==> src/rtl/run_ctrl.sv <==
// run_ctrl: program loader and run supervisor for the single-cycle core.
// Streams machine words into the instruction memory write port while the
// core is held in reset, then releases the core, pulses its start request
// and watches for completion or a cycle-limit timeout.
module run_ctrl #(
  parameter int D       = 10,
  parameter int W       = 9,
  parameter int CW      = 16,
  parameter int MAX_CYC = 4000
) (
  input  logic          clk,
  input  logic          reset,
  input  logic          clr,
  input  logic          ld_valid,
  input  logic [W-1:0]  ld_data,
  input  logic          ld_last,
  output logic          ld_ready,
  output logic          im_wr_en,
  output logic [D-1:0]  im_wr_addr,
  output logic [W-1:0]  im_wr_data,
  input  logic          start,
  output logic          cpu_rst,
  output logic          cpu_req,
  input  logic          cpu_done,
  output logic          busy,
  output logic          fin,
  output logic          timeout,
  output logic [CW-1:0] cyc_cnt,
  output logic [D:0]    prog_len
);

  typedef enum logic [2:0] {
    S_IDLE,
    S_LOAD,
    S_ARMED,
    S_RST,
    S_RUN,
    S_DONE,
    S_TOUT
  } state_t;

  // Word count at which the memory is full; the load ends there even
  // without ld_last so the pointer never wraps onto address 0.
  localparam logic [D:0]    FULL_CNT  = {1'b1, {D{1'b0}}};
  localparam logic [CW-1:0] CYC_LIMIT = CW'(MAX_CYC);

  state_t        state;
  state_t        state_nxt;
  logic [D:0]    wr_ptr;
  logic [D:0]    wr_ptr_nxt;
  logic          rst_cnt;
  logic [CW-1:0] cyc_q;
  logic [CW-1:0] cyc_inc;
  logic [D:0]    len_q;
  logic          accept;
  logic          end_load;
  logic          enter_rst;

  logic          vld_p1;
  logic [D-1:0]  addr_p1;
  logic [W-1:0]  data_p1;

  function automatic logic [CW-1:0] sat_inc(input logic [CW-1:0] v);
    return (v == {CW{1'b1}}) ? v : v + 1'b1;
  endfunction

  // Next-state and status decode; clr overrides every other event
  always_comb begin
    state_nxt = state;
    ld_ready  = 1'b0;
    cpu_rst   = 1'b1;
    cpu_req   = 1'b0;
    busy      = 1'b0;
    fin       = 1'b0;
    timeout   = 1'b0;

    case (state)
      S_IDLE:  ld_ready = reset;
      S_LOAD: begin
        ld_ready = reset;
        busy     = 1'b1;
      end
      S_ARMED: ;
      S_RST:   busy = 1'b1;
      S_RUN: begin
        cpu_rst = 1'b0;
        busy    = 1'b1;
        // The counter is cleared on entry to RST, so zero marks the first RUN cycle.
        cpu_req = (cyc_q == '0);
      end
      S_DONE: begin
        cpu_rst = 1'b0;
        fin     = 1'b1;
      end
      S_TOUT: begin
        cpu_rst = 1'b0;
        timeout = 1'b1;
      end
      default: ;
    endcase

    accept     = ld_valid && ld_ready && !clr;
    wr_ptr_nxt = wr_ptr + 1'b1;
    end_load   = accept && (ld_last || (wr_ptr_nxt == FULL_CNT));
    cyc_inc    = sat_inc(cyc_q);

    if (clr) begin
      state_nxt = S_IDLE;
    end else begin
      case (state)
        S_IDLE:  if (accept) state_nxt = end_load ? S_ARMED : S_LOAD;
        S_LOAD:  if (end_load) state_nxt = S_ARMED;
        S_ARMED,
        S_DONE,
        S_TOUT:  if (start) state_nxt = S_RST;
        S_RST:   if (rst_cnt) state_nxt = S_RUN;
        S_RUN: begin
          if (cpu_done)                  state_nxt = S_DONE;
          else if (cyc_inc == CYC_LIMIT) state_nxt = S_TOUT;
        end
        default: state_nxt = S_IDLE;
      endcase
    end

    enter_rst = (state != S_RST) && (state_nxt == S_RST);
  end

  // FSM state register; rst_cnt marks the second RST cycle
  always_ff @(posedge clk or negedge reset) begin
    if (!reset) begin
      state   <= S_IDLE;
      rst_cnt <= 1'b0;
    end else begin
      state   <= state_nxt;
      rst_cnt <= (state == S_RST);
    end
  end

  // Load pointer, program length and run-cycle counter
  always_ff @(posedge clk or negedge reset) begin
    if (!reset) begin
      wr_ptr <= '0;
      len_q  <= '0;
      cyc_q  <= '0;
    end else if (clr) begin
      // The cycle count of the last run stays visible after clr.
      wr_ptr <= '0;
      len_q  <= '0;
    end else begin
      if (accept) begin
        wr_ptr <= wr_ptr_nxt;
        if (end_load)
          len_q <= wr_ptr_nxt;
        else if (state == S_IDLE)
          len_q <= '0;
      end
      if (enter_rst)
        cyc_q <= '0;
      else if (state == S_RUN)
        cyc_q <= cyc_inc;
    end
  end

  // Stage p1: registered instruction-memory write of the accepted word
  always_ff @(posedge clk or negedge reset) begin
    if (!reset) begin
      vld_p1  <= 1'b0;
      addr_p1 <= '0;
      data_p1 <= '0;
    end else begin
      vld_p1 <= accept;
      if (accept) begin
        addr_p1 <= wr_ptr[D-1:0];
        data_p1 <= ld_data;
      end
    end
  end

  assign im_wr_en   = vld_p1;
  assign im_wr_addr = addr_p1;
  assign im_wr_data = data_p1;
  assign cyc_cnt    = cyc_q;
  assign prog_len   = len_q;

endmodule

==> config.mk <==
export PLATFORM = ihp-sg13g2
export DESIGN_NAME = run_ctrl
export DESIGN_NICKNAME = d
export VERILOG_FILES = /design/src/rtl/run_ctrl.sv
export SDC_FILE = /design/constraint.sdc
export NUM_CORES = 1
export LEC_CHECK = 0
export ABC_AREA = 1
export BUFFER_PORTS_ARGS = -buffer_cell sg13g2_buf_1
export CAP_MARGIN = 20
export CORE_UTILIZATION = 35
export CTS_CLUSTER_DIAMETER = 200
export CTS_CLUSTER_SIZE = 8
export DETAILED_ROUTE_END_ITERATION = 10
export GPL_ROUTABILITY_DRIVEN = 0
export SETUP_SLACK_MARGIN = 0.3
export SYNTH_ARGS = -nofsm -noshare
export SYNTH_HDL_FRONTEND = slang
export SYNTH_SLANG_ARGS = --single-unit
==> constraint.sdc <==
create_clock -name clk -period 2.1 [get_ports clk]
set_input_delay 0.105 -clock clk [delete_from_list [all_inputs] [get_ports clk]]
set_output_delay 0.105 -clock clk [all_outputs]
set_load 0.01 [all_outputs]
== Word level (Yosys, flattened, before mapping) ==
Cells that the tools add are included.
W data, S select, Z words.

* Register bits after elaboration: 62
* Input bits: 16
* Output and inout bits: 53
* Logic and storage cells: 63

* $add $sub $neg: 2
* Equality and inequality tests: 11
* Muxes and demuxes: 24
* Bitwise logic cells: 1
* Reductions and logical operators: 17

{| class="wikitable"
|+ Operator list
! cell !! number
|-
| $mux W11 || 6
|-
| $mux W16 || 3
|-
| $mux W3 || 7
|-
| $add A16 B1 Y16 const B || 1
|-
| $eq A16 B12 Y1 const B || 1
|-
| $eq A16 B16 Y1 const B || 1
|-
| $logic_not A16 Y1 || 1
|-
| $pmux W3 S5 || 1
|-
| $add A11 B1 Y11 const B || 1
|-
| $eq A11 B11 Y1 const B || 1
|-
| $eq A3 B2 Y1 const B || 3
|-
| $eq A3 B3 Y1 const B || 3
|-
| $reduce_or A3 Y1 || 3
|-
| $mux W1 || 6
|-
| $logic_and A1 B1 Y1 || 4
|-
| $reduce_and A2 Y1 || 2
|-
| $reduce_bool A2 Y1 || 2
|-
| $eq A3 B1 Y1 const B || 1
|-
| $logic_not A3 Y1 || 1
|-
| $ne A3 B2 Y1 const B || 1
|-
| $reduce_bool A3 Y1 || 1
|-
| $mux W2 || 1
|-
| $reduce_or A2 Y1 || 1
|-
| $logic_not A1 Y1 || 1
|-
| 2 further kinds || 2
|}

== Longest topological paths before layout ==
Gate-level depths: netlist of run 1.

* Depth in word-level cells: 14
* Depth in mapped cells: 14
* Gate-level depth less buffers: 12

== Least setup slack after synthesis of run 1 ==
OpenSTA, ideal clock, no wires.

* Kind: register to register
* Start point: register cyc_q[4] (netlist: cyc_cnt[4])
* End point: register cyc_q[10] (netlist: cyc_cnt[10])
* Library setup time: 0.118 ns
* Data arrival time: 1.442 ns
* Path slack: 0.540 ns
* Stages on the path, launching flop included: 13
* Buffers on the path: 1
* Period minus slack after synthesis: 1.560 ns
* Cells stage by stage: dfrbpq_1 > nand3_1 > nor3_2 > nand4_1 > nor3_2 > nor2_1 > nor2_2 > nand2_2 > nand2_2 > a21oi_2 > nor2_2 > buf_8 > nor2b_2

* Word-level cells in the longest chain between the ends: 11
* Elaborated cells on any way between the ends: 14
* Those cells by class: 1 x add/sub; 3 x eq/ne; 7 x mux; 3 x reduce/logical

{| class="wikitable"
|+ RTL lines
! what !! line !! source
|-
| from (decl) || 52 || <nowiki>logic [CW-1:0] cyc_q;</nowiki>
|-
| from (signal assigned) || 160 || <nowiki>cyc_q <= cyc_inc;</nowiki>
|-
| $add A16 B1 Y16 or $eq A16 B16 Y1 (tied branches) || 64 || <nowiki>return (v == {CW{1'b1}}) ? v : v + 1'b1;</nowiki>
|-
| $mux W16 * || 64 ||
|-
| $eq A16 B12 Y1 || 119 || <nowiki>else if (cyc_inc == CYC_LIMIT) state_nxt = S_TOUT;</nowiki>
|-
| $mux W3 || 119 ||
|-
| $mux W3 || 118 || <nowiki>if (cpu_done) state_nxt = S_DONE;</nowiki>
|-
| $pmux W3 S5 || 110 || <nowiki>case (state)</nowiki>
|-
| $mux W3 || 107 || <nowiki>if (clr) begin</nowiki>
|-
| $eq A3 B2 Y1 || 125 || <nowiki>enter_rst = (state != S_RST) && (state_nxt == S_RST);</nowiki>
|-
| $logic_and A1 B1 Y1 || 125 ||
|-
| $reduce_bool A2 Y1 (no line) || n/a ||
|-
| $reduce_and A2 Y1 (no line) || n/a ||
|}

Every way passes the cells marked *; elsewhere a longest branch is shown, timed or not. The select of a mux whose other input is x is not followed.
A chain may end at the register's enable or synchronous reset.

== Worst setup path in the final report of run 1 ==
* Start point: register wr_ptr[0]
* End point: register cyc_q[9] (netlist: cyc_cnt[9])

* Word-level cells in the longest chain between the ends: 12
* Elaborated cells on any way between the ends: 14
* Those cells by class: 1 x add/sub; 2 x eq/ne; 6 x mux; 5 x reduce/logical

{| class="wikitable"
|+ RTL lines
! what !! line !! source
|-
| from (decl) || 49 || <nowiki>logic [D:0] wr_ptr;</nowiki>
|-
| from (signal assigned) || 151 || <nowiki>wr_ptr <= wr_ptr_nxt;</nowiki>
|-
| $add A11 B1 Y11 * || 103 || <nowiki>wr_ptr_nxt = wr_ptr + 1'b1;</nowiki>
|-
| $eq A11 B11 Y1 * || 104 || <nowiki>end_load = accept && (ld_last || (wr_ptr_nxt == FULL_CNT));</nowiki>
|-
| $logic_or A1 B1 Y1 * || 104 ||
|-
| $logic_and A1 B1 Y1 * || 104 ||
|-
| $mux W2 || 111 || <nowiki>S_IDLE: if (accept) state_nxt = end_load ? S_ARMED : S_LOAD;</nowiki>
|-
| $mux W3 || 111 ||
|-
| $pmux W3 S5 * || 110 ||
|-
| $mux W3 * || 107 ||
|-
| $eq A3 B2 Y1 * || 125 ||
|-
| $logic_and A1 B1 Y1 * || 125 ||
|-
| $reduce_bool A2 Y1 (no line) || n/a ||
|-
| $reduce_and A2 Y1 (no line) || n/a ||
|}

Every way passes the cells marked *; elsewhere a longest branch is shown, timed or not.

==> results.md, run 1 <==
- Status: complete, but fails checks
- Failing checks: max-fanout violations
- Critical Path RT: 2310 ps
- Drt pass-1 iters: 4
- Vias in the first global route: 2697
- Pwr Total: 0.003180 W
- R2R Setup Slk: 440 ps
- Post-synthesis cell count: 337
- CTS tree: done
- Area growth, synth to finish: 22.56%
- Crit-path cells: nand3_1 > nor2_2 > nand4_1 > nor3_2 > nand3_1 > nand2_1 > nand2_2 > nand3_1 > a21oi_2 > nor2_2 > buf_4 > nor2b_2
- Worst-path maximum fanout: 7
- CP peak stage delay: 240 ps
- Final Setup Violations: 0
- Ys Warns: 1
- Fillers: 915
- DRT iter0 DRCs: 176
- Ratio of total power to cell area: 470.9 mW/mm2
- Syn Area/Cell: 16.35 um2
- Metal3 wire length: 4763 um
- Starting Density: 36.50%
- Buffer and inverter count on the worst path: 1
- Routed WL: 10580 um
- Num ports: 69
- Multi-input gate area: 0.002126 mm2
- MaxCap Viol Count: 0
- Area occupied by registers: 0.003039 mm2
- Most used cell, CP: nand3_1
- Seq cells post-synth: 62
- Synth cell types: 30
- Final period utilization: 79.04%
- Top delay family on crit path: simple AND/OR/NAND/NOR gates
- Slew HR: 87.93%
- Min Clock Period, post-route: 1660 ps
- Dpl hpwl: 8154 um
- Inserted Diodes: 0
- Reg-to-Reg Start: wr_ptr[0]
- Startpoint types: register
- Clock buffer depth: 2
- Hold Crit Class: in -> async
- R2R Path End: cyc_cnt[9]
- Initial antenna violation count: 0
- Die Wd: 160.5 um
- H-tree depth reported by CTS: 4
- NumNets Final: 473
- Leakage: 556.7 nW
- Syn Nets: 353
- DIE AREA: 0.02575 mm2
- Post-synth top area share: 55.12%
- Vias per Instance: 5.613
- Pre-CTS setup slack: 239.7 ps
- Cells after DPL: 418
- Clk slew on worst S/H paths: 30 ps
- Worst-Skew Late Latency: 330 ps
- Root Driver: buf_4
- Max-slew violations: 0
- # Taps: 0
- Routed Metal2 length: 5697 um
- Clk_skew: 5.567 ps
- Area contributors post-synth: dfrbpq_1, nand2_1, o21ai_1, inv_1, nor2_1
- PortBufs: 68
- Largest net degree at the start of global routing: 17
- # DRC: 0
- Post-Route Setup TNS: 0 ps
- CP Data Arrival Time: 1870 ps
- Worst R2R Path Depth: 12
- Largest area contributor in the netlist: dfrbpq_1
- Total GRT Usage: 5.867%
- Max IR drop VDD: 0.009168 V
- Max Clk Rate: 0.6025 GHz
- Max-fanout violation count: 1
- RSZ-0062 raised after global routing: true
- Final Worst Setup Slack: 440.1 ps
- Critical path class: reg -> reg
- Routed via count: 2565
- Routed length per instance: 23.16 um
- CORE AREA: 0.01510 mm2
- CTS Buf Count: 17
- Number of routed nets with antenna violations: 0
- Site Rows: 32
- Final Hold Fails: 0
- GRT overflow: 0
- Worst-margin pin slew: 302.7 ps
- Share of layout cells above drive strength 1: 10.72%
- Die height: 160.5 um
- Final non-filler cell total: 457
- Mapped Area: 0.005510 mm2
- CTS Sinks: 62
- Post-DP Area: 0.006078 mm2
- Worst setup EP type: register
- Post-layout instance area: 0.006753 mm2
- First-pass GRT wire length: 17010 um
- Sequential element share of the synthesized area: 55.12%
- Slowest CP cell: dfrbpq_1
- Metal4 wire length: 121 um
kinds of logic after synthesis:
logic type / Yosys count / synth area share (%)
flip-flops: 62 / 55.12
buffers and inverters: 57 / 6.289
multiplexers: 11 / 3.622
AO/OA/AOI/OAI: 58 / 10.04
AND/OR/NAND/NOR: 138 / 22.03
XOR/XNOR: 11 / 2.898
cell usage after synthesis:
master     n
buf_2      2
nand2_1   42
or2_1      2
nand3b_1   1
a21oi_1   19
buf_8      1
a21o_1     1
nand3_1   10
nor4_1     1
nor2b_1   10
xor2_1     1
xnor2_1   10
nor2_1    33
mux2_1    11
nand4_1    6
a22oi_1    4
a21oi_2    2
a221oi_1   1
inv_4      1
nand2_2    5
dfrbpq_1  62
inv_1     50
o21ai_1   31
buf_1      3
nor2_2     4
nor3_2     4
nor3_1     4
nor2b_2   10
and2_1     2
nand2b_1   4
registers in the layout, indices dropped and copies added, names as in the netlist:
register and count:
cyc_cnt 16, im_wr_addr 10, im_wr_data 9, im_wr_en 1, prog_len 11, rst_cnt 1, state 3, wr_ptr 11
where the power goes:
group | total, W | switching [W] | internal [W]
clock | 0.000903 | 0.000327 | 0.000575
sequential | 0.00187 | 0.0000797 | 0.00179
combinational | 0.000410 | 0.000219 | 0.000191
total | 0.00318 | 0.000626 | 0.00255
placed cells by master, fill, tap and decap left out, types with 4 or more instances in the layout:
cell type | netlist | routed
buf_8 | 1 | 16
inv_1 | 50 | 51
nand2b_1 | 4 | 4
nor2b_2 | 10 | 10
nand2_1 | 42 | 42
nor2_1 | 33 | 33
a21oi_1 | 19 | 19
dfrbpq_1 | 62 | 61
nor2b_1 | 10 | 10
nor2_2 | 4 | 4
mux2_1 | 11 | 11
buf_4 | 0 | 4
buf_1 | 3 | 92
xnor2_1 | 10 | 10
a22oi_1 | 4 | 4
nand2_2 | 5 | 5
nand4_1 | 6 | 6
dlygate4sd3_1 | 0 | 11
nor3_1 | 4 | 4
nor3_2 | 4 | 4
o21ai_1 | 31 | 31
nand3_1 | 10 | 10
repair_timing:
action | in CTS | in global routing
setup endpoints to repair | 16 | 16
hold buffers | 9 | 2
gates resized for setup | 0 | 6
hold endpoints to repair | 9 | 1
setup buffers | 3 | 6
pin swaps | 1 | 7
final cells by class:
cell class	instances	share of cell area (%)
repair buffers	107	13.33
clock buffers	17	5.803
clock inverters	2	0.1612
multi-input cells	218	31.49
flip-flops and latches	62	45.00
inverters	51	4.218
layer usage:
layer / track usage (%) / up-vias / part of all wire, %
Metal4: 0 / 0 / 1.1
Metal5: 0 / - / 0
Metal2: 14.90 / 1154 / 54
Metal3: 9.221 / 30 / 45
Metal1: - / 1381 / -
worst reg2reg max path: cells and delay by family (launching register included):
| kind | cells | stage delay, ps |
|---|---|---|
| buf+inv | 1 | 160 |
| compound gates | 1 | 60 |
| flops | 1 | 240 |
| simple gates | 10 | 1090 |
stage by stage:
stage	hold WS, ps	util (%)
2_1_floorplan	157.7	-
3_5_place_dp	286.2	40.26
6_report	77.23	44.74
4_1_cts	1.539	44.06
5_1_grt	41.39	44.74
3_3_place_gp	282.1	40.26
worst max-delay path by stage:
stage / to / startpoint / depth (start not counted)
after global placement: cyc_cnt[6] / cyc_cnt[4] / 9
after floorplan: cyc_cnt[10] / cyc_cnt[4] / 12
after global routing: cyc_cnt[0] / cyc_cnt[2] / 13
final: cyc_cnt[9] / wr_ptr[0] / 12
after detailed placement: cyc_cnt[12] / cyc_cnt[4] / 12
after CTS: cyc_cnt[9] / wr_ptr[0] / 12
(Power assumes the default switching activity.)
==> inputs of run 2 (changes only) <==
--- a/config.mk
+++ b/config.mk
@@ -5,7 +5,7 @@
 export SDC_FILE = /design/constraint.sdc
 export NUM_CORES = 1
 export LEC_CHECK = 0
-export ABC_AREA = 1
+export ABC_AREA = 0
 export BUFFER_PORTS_ARGS = -buffer_cell sg13g2_buf_1
 export CAP_MARGIN = 20
 export CORE_UTILIZATION = 35
==> constraint.sdc (replaced) <==
create_clock -name clk -period 1.5 [get_ports clk]
set_input_delay 0.075 -clock clk [delete_from_list [all_inputs] [get_ports clk]]
set_output_delay 0.075 -clock clk [all_outputs]
set_load 0.01 [all_outputs]
==> run 2 against run 1 <==
  * The flow still finishes with violations (max-fanout violations)
  * Cell area up 7.8%
  * Hold slack got worse by 20 ps
  * Largest cell class unchanged
  * Non-clock buffer count is 44 higher
  * Final cell count grew 2.0%
  * Power is 27% higher
  * Clock power is 55% higher
  * Via count up 6.0%
  * Utilization up 1.5 points
  * Die area is 1.5% higher
  * Highest routed layer is now Metal5
  * Flip-flop and latch count did not move
  * Sequential share of layout area is 2.9 points lower
==> results.md, run 2 <==
- Top delay family on crit path: buffers and inverters
- Hold Crit Class: in -> reg
- Synth cell types: 33 (+10%)
- R2R Setup Slk: 210 ps (-230 ps)
- GRT overflow: 0 (unchanged)
- Post-Route Setup TNS: 0 ps (unchanged)
- Max FFs per register: 16 (unchanged)
- Max IR drop VDD: 0.006625 V (-28%)
- Hold Path Depth: 4
- Leakage: 565.4 nW (+1.6%)
- Root Driver: buf_4
- Clk slew on worst S/H paths: 30 ps (about the same)
- Max Clk Rate: 0.7770 GHz (+29%)
- Commonest cells post-synth: dfrbpq_1, nor2_1, nand2_1
- DIE AREA: 0.02614 mm2 (+1.5%)
- Failing checks: max-fanout violations
- Routed via count: 2719 (+6.0%)
- PortBufs: 68 (unchanged)
- Max-fanout violation count: 1 (unchanged)
- CTS Sinks: 62 (unchanged)
- Share of layout cells above drive strength 1: 16.09% (+5.4 points)
- Routed WL: 11620 um (+9.8%)
- CTS tree: done
- Worst-margin pin slew: 263.1 ps (-39.55 ps)
- # DRC: 0 (unchanged)
- Status: complete, but fails checks
- Most frequent cells in the layout: buf_1, dfrbpq_1, nand2_1, nor2_1, mux2_1
- Min Clock Period, post-route: 1287 ps (-372.9 ps)
- Worst-path maximum fanout: 4 (-3)
- Syn Nets: 312 (-12%)
- Area contributors post-synth: dfrbpq_1, mux2_1, xor2_1, nor2_1, nand2_1
- Final core occ: 46.25% (+1.5 points)
- H-tree depth reported by CTS: 4 (unchanged)
- Most used cell, CP: buf_1
- Starting Density: 35.66% (-0.84 points)
- Most common cell after layout, fill and taps aside: buf_1
- CP Data Arrival Time: 1490 ps (-380 ps)
- Largest family of logic cells by synthesized area: simple AND/OR/NAND/NOR gates
- Crit-path cells: nand4_1 > buf_1 > buf_1 > buf_1 > buf_2 > buf_2 > nor3_2 > buf_1 > nor3_2 > nor3_2
- Largest net degree at the start of global routing: 17 (unchanged)
- MaxCap Viol Count: 0 (unchanged)
- Max-slew violations: 0 (unchanged)
- Dpl hpwl: 8351 um (+2.4%)
- CORE AREA: 0.01575 mm2 (+4.3%)
- CP peak stage delay: 210 ps (-30 ps)
- Initial antenna violation count: 0 (unchanged)
- Final period utilization: 85.80% (+6.8 points)
- RSZ-0062 raised after global routing: true
- Cell with the most instances after synthesis: dfrbpq_1
- Die Wd: 161.7 um (+0.74%)
- Sequential element share of the synthesized area: 54.09% (-1.0 points)
- Routed length per instance: 24.93 um (+7.7%)
- Vias per Instance: 5.835 (+4.0%)
- CTS Buf Count: 17 (unchanged)
- Ys Warns: 1 (unchanged)
- Inserted Diodes: 0 (unchanged)
- Vias in the first global route: 2813 (+4.3%)
- Buffer and inverter count on the worst path: 6 (+5)
- Drt pass-1 iters: 4 (unchanged)
- Startpoint types: register
- Area growth, synth to finish: 29.69%
- Ratio of total power to cell area: 553.6 mW/mm2 (+18%)
- Num ports: 69 (unchanged)
- Post-synthesis simple-gate area fraction: 21.00% (-1.0 points)
- DRT iter0 DRCs: 128 (-27%)
- Hold Path Origin: start
- Critical Path RT: 1700 ps (-610 ps)
- Top_reg_cell synth: dfrbpq_1
- Syn Area/Cell: 18.97 um2 (+16%)
- Final Hold Fails: 0 (unchanged)
- R2R Path End: cyc_cnt[9]
- Number of routed nets with antenna violations: 0 (unchanged)
- Worst-Skew Late Latency: 330 ps (about the same)
- Worst setup EP type: register
- Multiplexer share of the synthesized area: 6.785% (+3.2 points)
- Slowest CP cell: nand4_1
- Worst R2R Path Depth: 10 (-2)
- Reg-to-Reg Start: cyc_cnt[7]
- Final Setup Violations: 0 (unchanged)
- Fillers: 939 (+2.6%)
- NumNets Final: 469 (-0.85%)
- Site Rows: 33 (+3.1%)
- Clk_skew: 5.295 ps (-0.2725 ps)
- Post-synthesis cell count: 296 (-12%)
- First-pass GRT wire length: 18180 um (+6.9%)
- Sink of the worst hold path: state[2]
- Slew HR: 89.51% (+1.6 points)
- Critical path class: reg -> reg
- Die height: 161.7 um (+0.74%)
- Post-synth top area share: 54.09% (-1.0 points)
- Compound-Gate Fraction of Synth Area: 7.560% (-2.5 points)
- Mapped Area: 0.005616 mm2 (+1.9%)
- Largest area contributor in the netlist: dfrbpq_1
- Total GRT Usage: 6.174% (+0.31 points)
- Post-synthesis xor/xnor area fraction: 6.721% (+3.8 points)
- Seq cells post-synth: 62 (unchanged)
- # Taps: 0 (unchanged)
- Clock buffer depth: 2 (unchanged)
-- run 2: cell types whose count changed in the layout (fill, tap and decap cells not counted), sizes merged, moves of 13 or more --
cell   previous run  this run
buf             113       172
o21ai            31        18
nor2b            20         3
xor2              1        17
nand2            47        28
inv              53         8
-- run 2: how the worst max path moves through the flow --
stage,from,to,slack (ps),depth (start not counted)
after floorplan,cyc_cnt[4],cyc_cnt[4],260,6
after global placement,state[1],cyc_cnt[7],130,5
after detailed placement,cyc_cnt[0],cyc_cnt[6],130,5
after CTS,cyc_cnt[5],cyc_cnt[6],280,6
after global routing,cyc_cnt[7],cyc_cnt[7],140,6
final,cyc_cnt[7],cyc_cnt[9],210,10
-- run 2: layout make-up --
cell class	count	area (um2)	share of cell area, %
clock buffers	30	486.3	6.677
clock inverters	2	10.89	0.1495
inverters	6	32.66	0.4484
multi-input cells	215	2429	33.36
flip-flops and latches	62	3066	42.10
repair buffers	151	1257	17.26
-- run 2: tightest hold or removal path, stage by stage --
cell,delay (ps)
buf_1,90
o21ai_1,70
a22oi_1,70
nor2_1,40
-- run 2: power breakdown --
part           internal (W)  switching (W)  total [W]
logic              0.000117       0.000135   0.000252
clock network      0.000903       0.000496    0.00140
registers           0.00234      0.0000396    0.00238
total               0.00336       0.000671    0.00403
-- run 2: per-layer routing --
metal | share of wire [%] | routed length [um] | vias up | track usage, %
Metal5 | 0.026 | 3 | - | 0
Metal4 | 0.96 | 111 | 2 | 0
Metal3 | 47 | 5471 | 37 | 10.50
Metal2 | 52 | 6030 | 1266 | 14.64
Metal1 | - | - | 1414 | -
-- run 2: cell families (layout without fill, tap and decap cells) --
kind of cell	Yosys count	count (layout)
compound gates	40	40
xor+xnor	26	26
buf+inv	19	189
flops	62	62
mux	21	21
simple gates	128	128
-- run 2: repair_timing --
item	4_1_cts	5_1_grt
setup endpoints to repair	42	50
setup buffers	23	16
endpoints found under the hold margin	9	0
hold buffers	9	0
gates resized for setup	20	20
gates cloned	0	0
pin swaps	11	16
-- run 2: metrics by stage --
step | area [um2] | std cells | total power (W) | setup slack (ps) | hold WS, ps
after floorplan | 5625 | 296 | 0.002511 | 256.7 | 172.0
after global placement | 6194 | 386 | 0.002619 | 134.0 | 266.8
after detailed placement | 6194 | 386 | 0.002624 | 125.2 | 271.3
after CTS | 7102 | 450 | 0.004052 | 283.2 | 40.52
after global routing | 7283 | 466 | 0.004169 | 141.5 | 76.30
final | 7283 | 466 | 0.004032 | 213.0 | 57.54
==> inputs of run 3 (changes only) <==
==> constraint.sdc (replaced) <==
create_clock -name clk -period 1.6 [get_ports clk]
set_input_delay 0.08 -clock clk [delete_from_list [all_inputs] [get_ports clk]]
set_output_delay 0.08 -clock clk [all_outputs]
set_load 0.01 [all_outputs]
==> run 3 against run 2 <==
  * The run still ends with max-fanout violations unresolved
  * Largest cell class unchanged
  * Cell area down 2.6%
  * Sequential share of layout area up 0.98 points
  * Wire length about the same
  * Clock power down 14%
  * Die area unchanged
  * Critical path depth down 4
  * Fmax up 2.5%
==> results.md, run 3 (synthesis gave the netlist of run 2 again) <==
- Status: complete, but fails checks
- Failing checks: max-fanout violations
- CP peak stage delay: 210 ps (about the same)
- # Taps: 0 (unchanged)
- NumNets Final: 460 (-1.9%)
- Max IR drop VDD: 0.005681 V (-14%)
- Metal4 wire length: 115 um (+3.6%)
- Reg-to-Reg Start: cyc_cnt[6]
- Final core occ: 45.06% (-1.2 points)
- Crit-path cells: nand4_1 > nor4_2 > buf_2 > and4_1 > mux2_1 > nor2b_1
- R2R Path End: cyc_cnt[14]
- DIE AREA: 0.02614 mm2 (unchanged)
- MaxCap Viol Count: 0 (unchanged)
- PortBufs: 68 (unchanged)
- Die Wd: 161.7 um (unchanged)
- Routed WL: 11610 um (about the same)
- Sink of the worst hold path: state[2]
- Slowest CP cell: dfrbpq_2
- Starting Density: 35.66% (unchanged)
- Num ports: 69 (unchanged)
- Max-fanout violation count: 1 (unchanged)
- Critical Path RT: 1810 ps (+110 ps)
- Largest net degree at the start of global routing: 17 (unchanged)
- CP Data Arrival Time: 1470 ps (-20 ps)
- Hold Path Depth: 4 (unchanged)
- Cells after DPL: 383 (-0.78%)
- Startpoint types: register
- Routed length per instance: 26.15 um (+4.9%)
- Worst-margin pin slew: 239.0 ps (-24.18 ps)
- Leakage: 579.8 nW (+2.5%)
- Most frequent cells in the layout: buf_1, dfrbpq_1, nor2_1, nand2_1, mux2_1
- Pre-CTS setup slack: 151.2 ps (+25.96 ps)
- Worst-Skew Late Latency: 330 ps (about the same)
- Die height: 161.7 um (unchanged)
- Max Clk Rate: 0.7962 GHz (+2.5%)
- Vias per Instance: 5.854 (+0.32%)
- Max-slew violations: 0 (unchanged)
- Ratio of total power to cell area: 516.5 mW/mm2 (-6.7%)
- Final Setup Violations: 0 (unchanged)
- Site Rows: 33 (unchanged)
- Final Hold Fails: 0 (unchanged)
- Total GRT Usage: 6.076% (-0.099 points)
- Area growth, synth to finish: 26.37%
- DRT iter0 DRCs: 132 (+3.1%)
- CTS Sinks: 62 (unchanged)
- Critical path class: reg -> reg
- Routed Metal2 length: 6018 um (-0.20%)
- Vias in the first global route: 2731 (-2.9%)
- R2R Setup Slk: 340 ps (+130 ps)
- Worst R2R Path Depth: 6 (-4)
- Share of layout cells above drive strength 1: 15.09% (-1.0 points)
- CTS Buf Count: 17 (unchanged)
- Most common cell after layout, fill and taps aside: buf_1
- Worst-path maximum fanout: 6 (+2)
- Worst setup EP type: register
- CORE AREA: 0.01575 mm2 (unchanged)
- Drt pass-1 iters: 4 (unchanged)
- Clock buffer depth: 2 (unchanged)
- First-pass GRT wire length: 18060 um (-0.68%)
- Dpl hpwl: 8481 um (+1.6%)
- Slew HR: 90.47% (+0.96 points)
- Clk slew on worst S/H paths: 30 ps (about the same)
- Min Clock Period, post-route: 1256 ps (-31.06 ps)
- Metal3 wire length: 5478 um (+0.13%)
- Top delay family on crit path: simple AND/OR/NAND/NOR gates
- Root Driver: buf_4
- CTS tree: done
- Final period utilization: 78.50% (-7.3 points)
- GRT overflow: 0 (unchanged)
- Buffer and inverter count on the worst path: 1 (-5)
- Final Worst Setup Slack: 344.1 ps (+131.1 ps)
- Hold Crit Class: in -> reg
- Clk_skew: 6.891 ps (+1.596 ps)
- Post-Route Setup TNS: 0 ps (unchanged)
- H-tree depth reported by CTS: 4 (unchanged)
- Inserted Diodes: 0 (unchanged)
- Fillers: 927 (-1.3%)
- Hold Path Origin: start
- # DRC: 0 (unchanged)
- Number of routed nets with antenna violations: 0 (unchanged)
- Initial antenna violation count: 0 (unchanged)
- Post-DP Area: 0.006164 mm2 (-0.50%)
- RSZ-0062 raised after global routing: true
- Final non-filler cell total: 444 (-4.7%)
- Routed via count: 2599 (-4.4%)
- Max FFs per register: 16 (unchanged)
- Post-layout instance area: 0.007096 mm2 (-2.6%)
[run 3: how the worst max path moves through the flow]
stage | startpoint | to | slack [ps] | cells after the start
finish | cyc_cnt[6] | cyc_cnt[14] | 340 | 6
CTS | wr_ptr[5] | prog_len[10] | 260 | 10
global placement | cyc_cnt[4] | cyc_cnt[14] | 220 | 6
detailed placement | cyc_cnt[0] | cyc_cnt[6] | 150 | 5
floorplan | cyc_cnt[4] | cyc_cnt[8] | 340 | 6
global route | wr_ptr[2] | prog_len[10] | 240 | 10
[run 3: where the power goes]
group | internal [W] | switching (W)
clock | 0.000755 | 0.000446
combinational | 0.000108 | 0.000123
sequential | 0.00219 | 0.0000377
total | 0.00306 | 0.000607
[run 3: layout make-up]
class	instances	area [um2]	area share, %
Clock buffer	17	391.9	5.523
Clock inverter	2	10.89	0.1534
Inverter	6	32.66	0.4602
Multi-Input combinational cell	215	2413	34.01
Sequential cell	62	3057	43.08
Timing Repair Buffer	142	1190	16.77
[run 3: what timing repair did]
item | 4_1_cts | 5_1_grt
hold endpoints to repair | 9 | 0
setup buffers | 9 | 24
endpoints found under the setup margin | 32 | 44
hold buffers | 9 | 0
pin swaps | 3 | 16
gates resized for setup | 10 | 29
[run 3: metrics by stage]
stage	hold WS [ps]	power, W
floorplan	177.0	0.002353
global placement	272.1	0.002454
detailed placement	272.8	0.002459
CTS	54.36	0.003681
global route	98.39	0.003784
finish	62.94	0.003665
[run 3: layer usage]
layer / track usage, % / vias to the layer above / share of wire (%)
Metal5: 0 / - / 0
Metal4: 0 / 0 / 0.99
Metal3: 10.16 / 29 / 47
Metal2: 14.62 / 1187 / 52
Metal1: - / 1383 / -
[run 3: worst register-to-register path: cells and delay by family, from the launching register on]
family	cells	stage delay [ps]
muxes	1	170
buffers and inverters	1	150
DFF	1	210
and+or+nand+nor	4	620
